**src/rtl/pressure_frame_receiver.sv**
```systemverilog
// UART-style receiver for the pressure sensor line; emits a DATA_WIDTH-bit word with a one-cycle valid strobe.
// Optional even-parity bit after the data bits is enabled by defining PRESSURE_PARITY_EN.
module pressure_frame_receiver #(
  parameter int CLKS_PER_BIT = 16,
  parameter int DATA_WIDTH   = 6
) (
  input  logic                  clk,
  input  logic                  rst,
  input  logic                  sensorSerial,
  output logic [DATA_WIDTH-1:0] pressureData,
  output logic                  dataValid,
  output logic                  frameError
);

  localparam int CNT_W = $clog2(CLKS_PER_BIT);
  localparam int IDX_W = $clog2(DATA_WIDTH + 1);
  localparam logic [CNT_W-1:0] HALF_LAST = CNT_W'(CLKS_PER_BIT / 2 - 1);
  localparam logic [CNT_W-1:0] BIT_LAST  = CNT_W'(CLKS_PER_BIT - 1);
  localparam logic [IDX_W-1:0] IDX_LAST  = IDX_W'(DATA_WIDTH - 1);

`ifdef PRESSURE_PARITY_EN
  typedef enum logic [2:0] {IDLE, START, DATA, PARITY, STOP} rxState_t;
`else
  typedef enum logic [2:0] {IDLE, START, DATA, STOP} rxState_t;
`endif

  rxState_t state, nextState;

  logic rxMeta, rxS, rxPrev;
  logic [CNT_W-1:0] baudCnt;
  logic [IDX_W-1:0] bitIdx;
  logic [DATA_WIDTH-1:0] shiftReg;
  logic baudClear, sampleData, stopGood, stopBad, parityOk;

  // Synchronizer and edge-history flops reset high so a released reset never looks like a start edge.
  always_ff @(posedge clk or posedge rst) begin
    if (rst) begin
      rxMeta <= 1'b1;
      rxS    <= 1'b1;
      rxPrev <= 1'b1;
    end else begin
      rxMeta <= sensorSerial;
      rxS    <= rxMeta;
      rxPrev <= rxS;
    end
  end

  always_ff @(posedge clk or posedge rst) begin
    if (rst) state <= IDLE;
    else     state <= nextState;
  end

  always_comb begin
    nextState = state;
    case (state)
      IDLE:  if (rxPrev && !rxS) nextState = START;
      START: if (baudCnt == HALF_LAST) nextState = rxS ? IDLE : DATA;
      DATA:
        if (baudCnt == BIT_LAST && bitIdx == IDX_LAST) begin
`ifdef PRESSURE_PARITY_EN
          nextState = PARITY;
`else
          nextState = STOP;
`endif
        end
`ifdef PRESSURE_PARITY_EN
      PARITY: if (baudCnt == BIT_LAST) nextState = STOP;
`endif
      STOP:  if (baudCnt == BIT_LAST) nextState = IDLE;
      default: nextState = IDLE;
    endcase
  end

`ifdef PRESSURE_PARITY_EN
  logic sampleParity, parityBit;
`endif

  // Stop decision lands half a bit early so back-to-back start edges are still caught in IDLE.
  always_comb begin
    baudClear  = 1'b0;
    sampleData = 1'b0;
    stopGood   = 1'b0;
    stopBad    = 1'b0;
`ifdef PRESSURE_PARITY_EN
    sampleParity = 1'b0;
`endif
    case (state)
      IDLE:  baudClear = 1'b1;
      START: baudClear = (baudCnt == HALF_LAST);
      DATA: begin
        baudClear  = (baudCnt == BIT_LAST);
        sampleData = (baudCnt == BIT_LAST);
      end
`ifdef PRESSURE_PARITY_EN
      PARITY: begin
        baudClear    = (baudCnt == BIT_LAST);
        sampleParity = (baudCnt == BIT_LAST);
      end
`endif
      STOP: begin
        baudClear = (baudCnt == BIT_LAST);
        stopGood  = (baudCnt == BIT_LAST) && rxS && parityOk;
        stopBad   = (baudCnt == BIT_LAST) && !(rxS && parityOk);
      end
      default: baudClear = 1'b1;
    endcase
  end

  always_ff @(posedge clk or posedge rst) begin
    if (rst) begin
      baudCnt  <= '0;
      bitIdx   <= '0;
      shiftReg <= '0;
    end else begin
      baudCnt <= baudClear ? '0 : baudCnt + 1'b1;
      if (state != DATA)  bitIdx <= '0;
      else if (sampleData) bitIdx <= bitIdx + 1'b1;
      if (sampleData) shiftReg <= {rxS, shiftReg[DATA_WIDTH-1:1]};
    end
  end

`ifdef PRESSURE_PARITY_EN
  always_ff @(posedge clk or posedge rst) begin
    if (rst)               parityBit <= 1'b0;
    else if (sampleParity) parityBit <= rxS;
  end
  assign parityOk = ~(^shiftReg ^ parityBit);
`else
  assign parityOk = 1'b1;
`endif

  always_ff @(posedge clk or posedge rst) begin
    if (rst) begin
      pressureData <= '0;
      dataValid    <= 1'b0;
      frameError   <= 1'b0;
    end else begin
      dataValid  <= stopGood;
      frameError <= stopBad;
      if (stopGood) pressureData <= shiftReg;
    end
  end

endmodule

```
**config.mk**
```make
export PLATFORM = asap7
export DESIGN_NAME = pressure_frame_receiver
export DESIGN_NICKNAME = d
export VERILOG_FILES = /design/src/rtl/pressure_frame_receiver.sv
export SDC_FILE = /design/constraint.sdc
export NUM_CORES = 1
export LEC_CHECK = 0
export ABC_AREA = 1
export BUFFER_PORTS_ARGS = -buffer_cell BUFx2_ASAP7_75t_R
export CELL_PAD_IN_SITES_DETAIL_PLACEMENT = 0
export CELL_PAD_IN_SITES_GLOBAL_PLACEMENT = 1
export CORE_ASPECT_RATIO = 0.75
export CORE_MARGIN = 2
export CORE_UTILIZATION = 47
export CORNER = TC
export DETAILED_ROUTE_END_ITERATION = 8
export PLACE_DENSITY_LB_ADDON = 0.1
export SYNTH_ARGS = -nofsm -noshare
export SYNTH_HDL_FRONTEND = slang
export SYNTH_SLANG_ARGS = --single-unit
```
**constraint.sdc**
```tcl
# times in ps, capacitances in fF
create_clock -name clk -period 315 [get_ports clk]
set_input_delay 63 -clock clk [delete_from_list [all_inputs] [get_ports clk]]
set_output_delay 63 -clock clk [all_outputs]
set_load 2 [all_outputs]
```
* Yosys cells after proc, flatten, opt, wreduce, memory -nomap -nowiden
Cells that the tools add are included.
** Operators by class
- Add/sub/neg operators :: 2
- Equal/unequal tests :: 11
- Muxes and demuxes :: 13
- Reduce and logical (&&, ||, !) cells :: 9
** Operator list (count)
- $mux W3 :: 6
- $pmux W3 S4 :: 1
- $ne A2 B2 Y1 const B :: 4
- $eq A3 B2 Y1 const B :: 2
- $add A4 B1 Y4 const B :: 1
- $eq A4 B3 Y1 const B :: 1
- $eq A4 B4 Y1 const B :: 1
- $logic_and A1 B1 Y1 :: 4
- $mux W4 :: 1
- $reduce_and A4 Y1 :: 1
- $add A3 B1 Y3 const B :: 1
- $eq A3 B1 Y1 const B :: 1
- $eq A3 B3 Y1 const B :: 1
- $logic_not A3 Y1 :: 1
- $mux W1 :: 3
- $ne A3 B2 Y1 const B :: 1
- $mux W2 :: 1
- $pmux W1 S2 :: 1
- $reduce_bool A2 Y1 :: 1
- $reduce_or A2 Y1 :: 1
- $logic_not A1 Y1 :: 1
** Storage, ports and cells
- Register bits after elaboration :: 27
- Bits of input ports :: 3
- Output and inout port bits :: 8
- Word-level logic and storage cells :: 45

* Depth between registers and ports, before layout
Gate-level depths: netlist of run 1.
- Depth after elaboration :: 4
- Gate-level depth with buffers :: 7
- Depth with buffers taken out :: 7

* Least setup slack after synthesis of run 1
OpenSTA, ideal clock, no wires.
- Kind :: register to register
- Start point :: register baudCnt[0]
- End point :: register pressureData[5]
- Setup time :: 18.8 ps
- Data arrival time :: 224.8 ps
- Data required time :: 296.2 ps
- Path slack :: 71.5 ps
- Cell stages (with the launch flop) :: 7
- Path buffers :: 1
- Period minus slack after synthesis :: 243.5 ps
- Path through :: DFFASRHQNx1 NOR2x2 NAND2x2 OR3x2 BUFx6f NAND2x1 OA21x2
** On the way
- Word-level cells in the longest chain between the ends :: 3
** RTL lines
- from (decl) :: line 30 : logic [CNT_W-1:0] baudCnt;
- from (signal assigned) :: line 115 : baudCnt <= baudClear ? '0 : baudCnt + 1'b1;
- $eq A4 B4 Y1 :: line 102 : stopGood = (baudCnt == BIT_LAST) && rxS && parityOk;
- $logic_and A1 B1 Y1 :: line 102
- $mux W1 :: line 87 : case (state)
- to (signal assigned) :: line 140 : if (stopGood) pressureData <= shiftReg;
- to (decl) :: line 10 : output logic [DATA_WIDTH-1:0] pressureData,
Every way passes these cells.
A chain may end at the register's enable or synchronous reset.

* Worst setup path in the final report of run 1
- Start point :: register state[0]
- End point :: register shiftReg[1]
** On the way
- Word-level cells in the longest chain between the ends :: 2
** RTL lines
- from (decl) :: line 27 : rxState_t state, nextState;
- from (signal assigned) :: line 50 : else state <= nextState;
- $eq A3 B2 Y1 :: line 87
- $mux W1 :: line 87
- to (signal assigned) :: line 118 : if (sampleData) shiftReg <= {rxS, shiftReg[DATA_WIDTH-1:1]};
- to (decl) :: line 32 : logic [DATA_WIDTH-1:0] shiftReg;
Every way passes these cells.

==> impl_metrics.yaml, run 1 <==
yosys:
  yosys.area.top_type_share: 0.518
  synth_cell_types: 22
  synthCells: 132
  ys_seq_area_frac: 0.518
  synth_area_um2: 19.0
  yosys.area.top_type: "DFFASRHQNx1"
  syn_avg_cell_area_um2: 0.144
  yosys_register_bits: 26
  synth_area_leaders: "DFFASRHQNx1 52%, NAND2x1 7.4%, INVx1 6.4%, NOR2x1 6.0%, OAI21x1 4.3%"
  yosysWarnings: 1
global_route:
  grt_pass1_wl_um: 495
  grt_pass1_vias: 1077
  grt_remaining_overflow: 0
  grt_usage: 0.0352
  grt_max_degree: 15
die:
  std_cell_rows: 19
  die_x_um: 11.3
  ios: 11
  core_um2: 37.4
  floorplan.initialDensity: 0.509
  die_h_um: 9.51
  die-area_um2: 108
timing:
  worst_slack_ps: 54.9
  skew_ps: 4.42
  fin_setup_tns_ps: 0
  max_freq_mhz: 3840
  slew_violations: 0
  setup_viol: 0
  final_hold_viol_count: 0
  fin_crit_sh: 0.826
  rsz0062_at_grt: "no"
  worst_pin_slew_ps: 126
  timing.slew.headroom: 0.607
  hold_ws_ps: 5.40
  fin_crit_ps: 260
setup_path:
  cp_slowest_cell: "DFFASRHQNx1"
  critPathKind: "reg -> reg"
  cp-start-kind: "flop"
  crit_buf_inv: 3
  slowest_delay_ps: 84
  path_common_cell: "NOR2x1"
  required_ps: 350
  arrival_ps: 295
  worstPathMaxFanout: 10
  worst_setup_path_end_kind: "flop"
  path_cells: "INVx2, NOR2x1, INVx2, NOR2x1, BUFx3, NOR2x1, AO21x1"
  critical_path.top_delay_family: "buffers and inverters"
drt:
  routed_via_density: 5.44
  drc: 0
  dr.pass1.iters: 3
  wl_per_cell_um: 1.38
  vias: 1131
  ant_nets: 0
  routed_wl_um: 287
  dr.first_iter.drc_count: 20
pwr:
  ir_drop_v: 0.00254
  power_density_mw_per_mm2: 10300
  p_sw_frac: 0.462
  p_switching_uw: 105
  power_uw: 227
  power_frac_comb: 0.410
  p_int_uw: 122
  seq_power_share: 0.426
  power.leakage_uw: 0.0137
  pwr-share-clk: 0.165
final_layout:
  final_cell_mix: "28 x INVx1, 26 x DFFASRHQNx1, 26 x TIEHIx1, 16 x NAND2x1"
  syn2layout_area_growth_pct: 15.9
  layout.nets: 175
  diodes: 0
  drive_gt1_frac: 0.176
  final_common_cell: "INVx1"
  fillCellCount: 206
  multiInputGateArea_um2: 7.51
  seqCellArea_um2: 9.86
status:
  outcome: "finished, final reports clean"
clock_network:
  cts.sinks: 26
  clockBufferDepth: 2
  postCtsResizedCells: 0
  cts.clk_slew.worst_paths_ps: 41
  cts_tree: "done"
  cts_setup_buffers: 0
  clk_latency_ps: 50
  cts_max_level: 1
  hold_buffers: 0
  cts-root-buf: "BUFx2"
  numCtsBuffers: 3
flow_run:
  cap_viol_max_count: 0
placed_design:
  place_congestion: 0.554
  post-dp-hpwl_um: 231
  dp_slack_ps: 60.3
  portBuffers: 10
min_path:
  hold_path.class: "in -> reg"
-- final timing paths --
kind                                                to  depth (start not counted)                  from  slack (ps)
max                            shiftReg[1]$_DFFE_PP0P_                          7  state[0]$_DFFE_PP0P_          55
min                                   rxMeta$_DFF_PP1_                          1          sensorSerial           5
max reg2reg                    shiftReg[1]$_DFFE_PP0P_                          7  state[0]$_DFFE_PP0P_          55
min reg2reg                              rxS$_DFF_PP1_                          1      rxMeta$_DFF_PP1_          46
max in group asynchronous         frameError$_DFF_PP0_                          3                   rst         196
min in group asynchronous  pressureData[5]$_DFFE_PP0P_                          2                   rst          34
-- cell type report --
class | count | area share
Clock buffer | 3 | 0.00991
Sequential cell | 26 | 0.446
Inverter | 30 | 0.0608
Multi-Input combinational cell | 73 | 0.340
Tap cell | 38 | 0.0502
Tie cell | 26 | 0.0515
Timing Repair Buffer | 12 | 0.0410
-- flip-flops by register name, indices dropped and copies added (netlist names) --
register and count:
state 2, rxS 1, dataValid 1, shiftReg 6, rxPrev 1, pressureData 6, baudCnt 4, bitIdx 3
frameError 1, rxMeta 1
-- kinds of logic (layout without fill, tap and decap cells) --
| family | Yosys count | after routing | synth area share |
|---|---|---|---|
| and+or+nand+nor | 43 | 43 | 0.221 |
| buffers and inverters | 32 | 45 | 0.0858 |
| AOI/OAI and AO/OA | 30 | 30 | 0.174 |
| DFF | 26 | 26 | 0.518 |
| other | 1 | 26 | 0.00230 |
-- per-stage QoR --
step | util | cells | cell area [um^2]
finish | 0.590 | 208 | 22.1
global route | 0.590 | 208 | 22.1
CTS | 0.590 | 208 | 22.1
detailed placement | 0.584 | 205 | 21.9
global placement | 0.584 | 205 | 21.9
floorplan | - | 157 | 20.1
-- routing by layer --
| layer | track usage | wire, um | up-vias |
|---|---|---|---|
| M7 | 0 | 0 | - |
| M2 | 0.0842 | 122 | 621 |
| M4 | 0.0186 | 29 | 8 |
| M5 | 0.00509 | 3 | 0 |
| M1 | - | - | 457 |
| M3 | 0.0643 | 132 | 45 |
| M6 | 0 | 0 | 0 |
-- power by group through the flow --
stage          Clock [uW]  Sequential, uW  Combinational (uW)
3_3_place_gp            0            98.9                91.9
2_1_floorplan           0            97.3                83.7
5_1_grt              41.5            97.3                98.4
6_report             37.3            96.5                92.9
3_5_place_dp            0            99.0                92.9
4_1_cts              38.4            96.4                93.0
-- cell usage after synthesis --
cell type     n
NOR2x2        2
OR3x2         1
BUFx6f        2
DFFASRHQNx1  26
INVx1        28
AOI211x1      2
INVx2         2
NOR3x1        2
NAND2x1      16
OR4x1         1
AO21x1        8
OA21x2        7
AOI22x1       1
AND4x1        1
NOR2x1       13
NAND3x1       1
AND2x2        2
OAI21x1       7
AND3x1        3
TIEHIx1       1
AOI21x1       5
NAND2x2       1
-- worst reg2reg max path, stage by stage, from the launching register on --
cell         delay (ps)
DFFASRHQNx1          84
INVx2                25
NOR2x1               25
INVx2                28
NOR2x1               21
BUFx3                31
NOR2x1               14
AO21x1               17
Power figures use the tool's default switching activity.
==> run 2, diff against run 1 <==
==> constraint.sdc (replaced) <==
# times in ps, capacitances in fF
create_clock -name clk -period 270 [get_ports clk]
set_input_delay 54 -clock clk [delete_from_list [all_inputs] [get_ports clk]]
set_output_delay 54 -clock clk [all_outputs]
set_load 2 [all_outputs]
==> run 2 against run 1 <==
  * Core utilization up 0.90 points
  * Die area is the same
  * Sequential cell count stayed put
  * Fmax is 2.8% higher
  * Routed wire length up 5.2%
  * Critical path type unchanged
==> impl_metrics.yaml, run 2 (synthesis results as in run 1) <==
min_path:
  hold_path.class: "in -> async"
setup_path:
  r2r_cells: 5
  worstPathMaxFanout: 13
  r2r-end: "pressureData[5]$_DFFE_PP0P_"
  worst_setup_path_end_kind: "flop"
  r2r_slack_ps: 17
  crit_start: "baudCnt[3]$_DFF_PP0_"
  arrival_ps: 288
  cp-start-kind: "flop"
  required_ps: 305
  crit-reg2reg-launch: "baudCnt[3]$_DFF_PP0_"
  critPathKind: "reg -> reg"
drt:
  dr.first_iter.drc_count: 44
  ant_nets: 0
  routed_via_density: 5.44
  drc: 0
  wl_per_cell_um: 1.42
  vias: 1154
  routed_wl_um: 302
  dr.pass1.iters: 2
timing:
  setup_viol: 0
  skew_ps: 5.10
  max_freq_mhz: 3950
  hold_ws_ps: 13.1
  final_hold_viol_count: 0
  timing.slew.headroom: 0.741
  fin_crit_ps: 253
  slew_violations: 0
  rsz0062_at_grt: "no"
  fin_setup_tns_ps: 0
  worst_pin_slew_ps: 82.9
  fin_crit_sh: 0.938
pwr:
  seq_power_share: 0.388
  power_frac_comb: 0.454
  ir_drop_v: 0.00283
  p_int_uw: 150
  p_sw_frac: 0.451
  power_density_mw_per_mm2: 12200
  pwr-share-clk: 0.158
  p_switching_uw: 123
  power.leakage_uw: 0.0141
die:
  die_h_um: 9.51
  ios: 11
  floorplan.initialDensity: 0.509
  core_um2: 37.4
  die-area_um2: 108
  std_cell_rows: 19
  die_x_um: 11.3
final_layout:
  diodes: 0
  seqCellArea_um2: 9.86
  final_common_cell: "INVx1"
  finalNonFillerCells: 212
  fillCellCount: 202
  layout.nets: 179
  syn2layout_area_growth_pct: 17.7
  final_cell_mix: "28 x INVx1, 26 x DFFASRHQNx1, 26 x TIEHIx1, 16 x NAND2x1, 14 x BUFx2"
  largestRegisters: "pressureData: 6 flops, shiftReg: 6 flops, baudCnt: 4 flops"
  multiInputGateArea_um2: 7.51
  drive_gt1_frac: 0.195
clock_network:
  clk_latency_ps: 50
  cts_max_level: 1
  hold_buffers: 1
  cts_setup_buffers: 0
  postCtsResizedCells: 0
  clockBufferDepth: 2
  cts.sinks: 26
  cts-root-buf: "BUFx2"
  cts.clk_slew.worst_paths_ps: 39
  numCtsBuffers: 3
  cts_tree: "done"
placed_design:
  place_congestion: 0.525
  dpl.cell_count: 208
  post-dp-hpwl_um: 240
  portBuffers: 10
global_route:
  grt_pass1_wl_um: 515
  grt_remaining_overflow: 0
  grt_max_degree: 19
  grt_pass1_vias: 1123
  grt_usage: 0.0373
flow_run:
  cap_viol_max_count: 0
status:
  outcome: "finished, final reports clean"
[run 2: changes by cell type in the layout (fill, tap and decap cells not counted)]
cell   change
BUFx3      +3
BUFx2      +1
[run 2: per-stage QoR]
stage | setup slack (ps) | cell area [um^2] | total power, uW | util
final | 16.9 | 22.4 | 273 | 0.599
after global routing | 6.25 | 22.4 | 284 | 0.599
after CTS | 17.0 | 22.4 | 275 | 0.599
after detailed placement | 23.5 | 22.1 | 233 | 0.591
after global placement | 27.6 | 22.1 | 231 | 0.591
after floorplan | 26.5 | 20.1 | 211 | -
[run 2: critical path: stages (launching register included)]
cell and delay (ps):
DFFASRHQNx1 87, NOR2x2 26, NAND2x2 20, OR3x2 59
NAND2x1 20, OA21x2 24
[run 2: power by group through the flow]
stage,clock (uW),combinational [uW],sequential [uW]
after floorplan,0,97.7,114
after global placement,0,123,109
after detailed placement,0,124,109
after CTS,44.3,124,106
after global routing,46.3,131,107
final,43.2,124,106
[run 2: cell type report]
class                           count  area share
Sequential cell                    26       0.440
Tap cell                           38      0.0494
Inverter                           30      0.0599
Clock buffer                        3     0.00976
Multi-Input combinational cell     73       0.335
Timing Repair Buffer               16      0.0553
Tie cell                           26      0.0507
[run 2: metal layers]
metal | share of wire | global-route usage | vias up | routed length (um)
M1 | - | - | 465 | -
M2 | 0.42 | 0.0832 | 640 | 128
M3 | 0.48 | 0.0733 | 40 | 144
M4 | 0.079 | 0.0178 | 9 | 24
M5 | 0.013 | 0.00705 | 0 | 4
M6 | 0 | 0 | 0 | 0
M7 | 0 | 0 | - | 0
[run 2: how the worst max path moves through the flow]
| stage | cells past startpoint | slack, ps | to |
|---|---|---|---|
| floorplan | 6 | 26 | pressureData[5]$_DFFE_PP0P_ |
| global placement | 5 | 28 | pressureData[5]$_DFFE_PP0P_ |
| detailed placement | 5 | 23 | pressureData[2]$_DFFE_PP0P_ |
| CTS | 5 | 17 | pressureData[2]$_DFFE_PP0P_ |
| global route | 5 | 6 | pressureData[5]$_DFFE_PP0P_ |
| finish | 5 | 17 | pressureData[5]$_DFFE_PP0P_ |
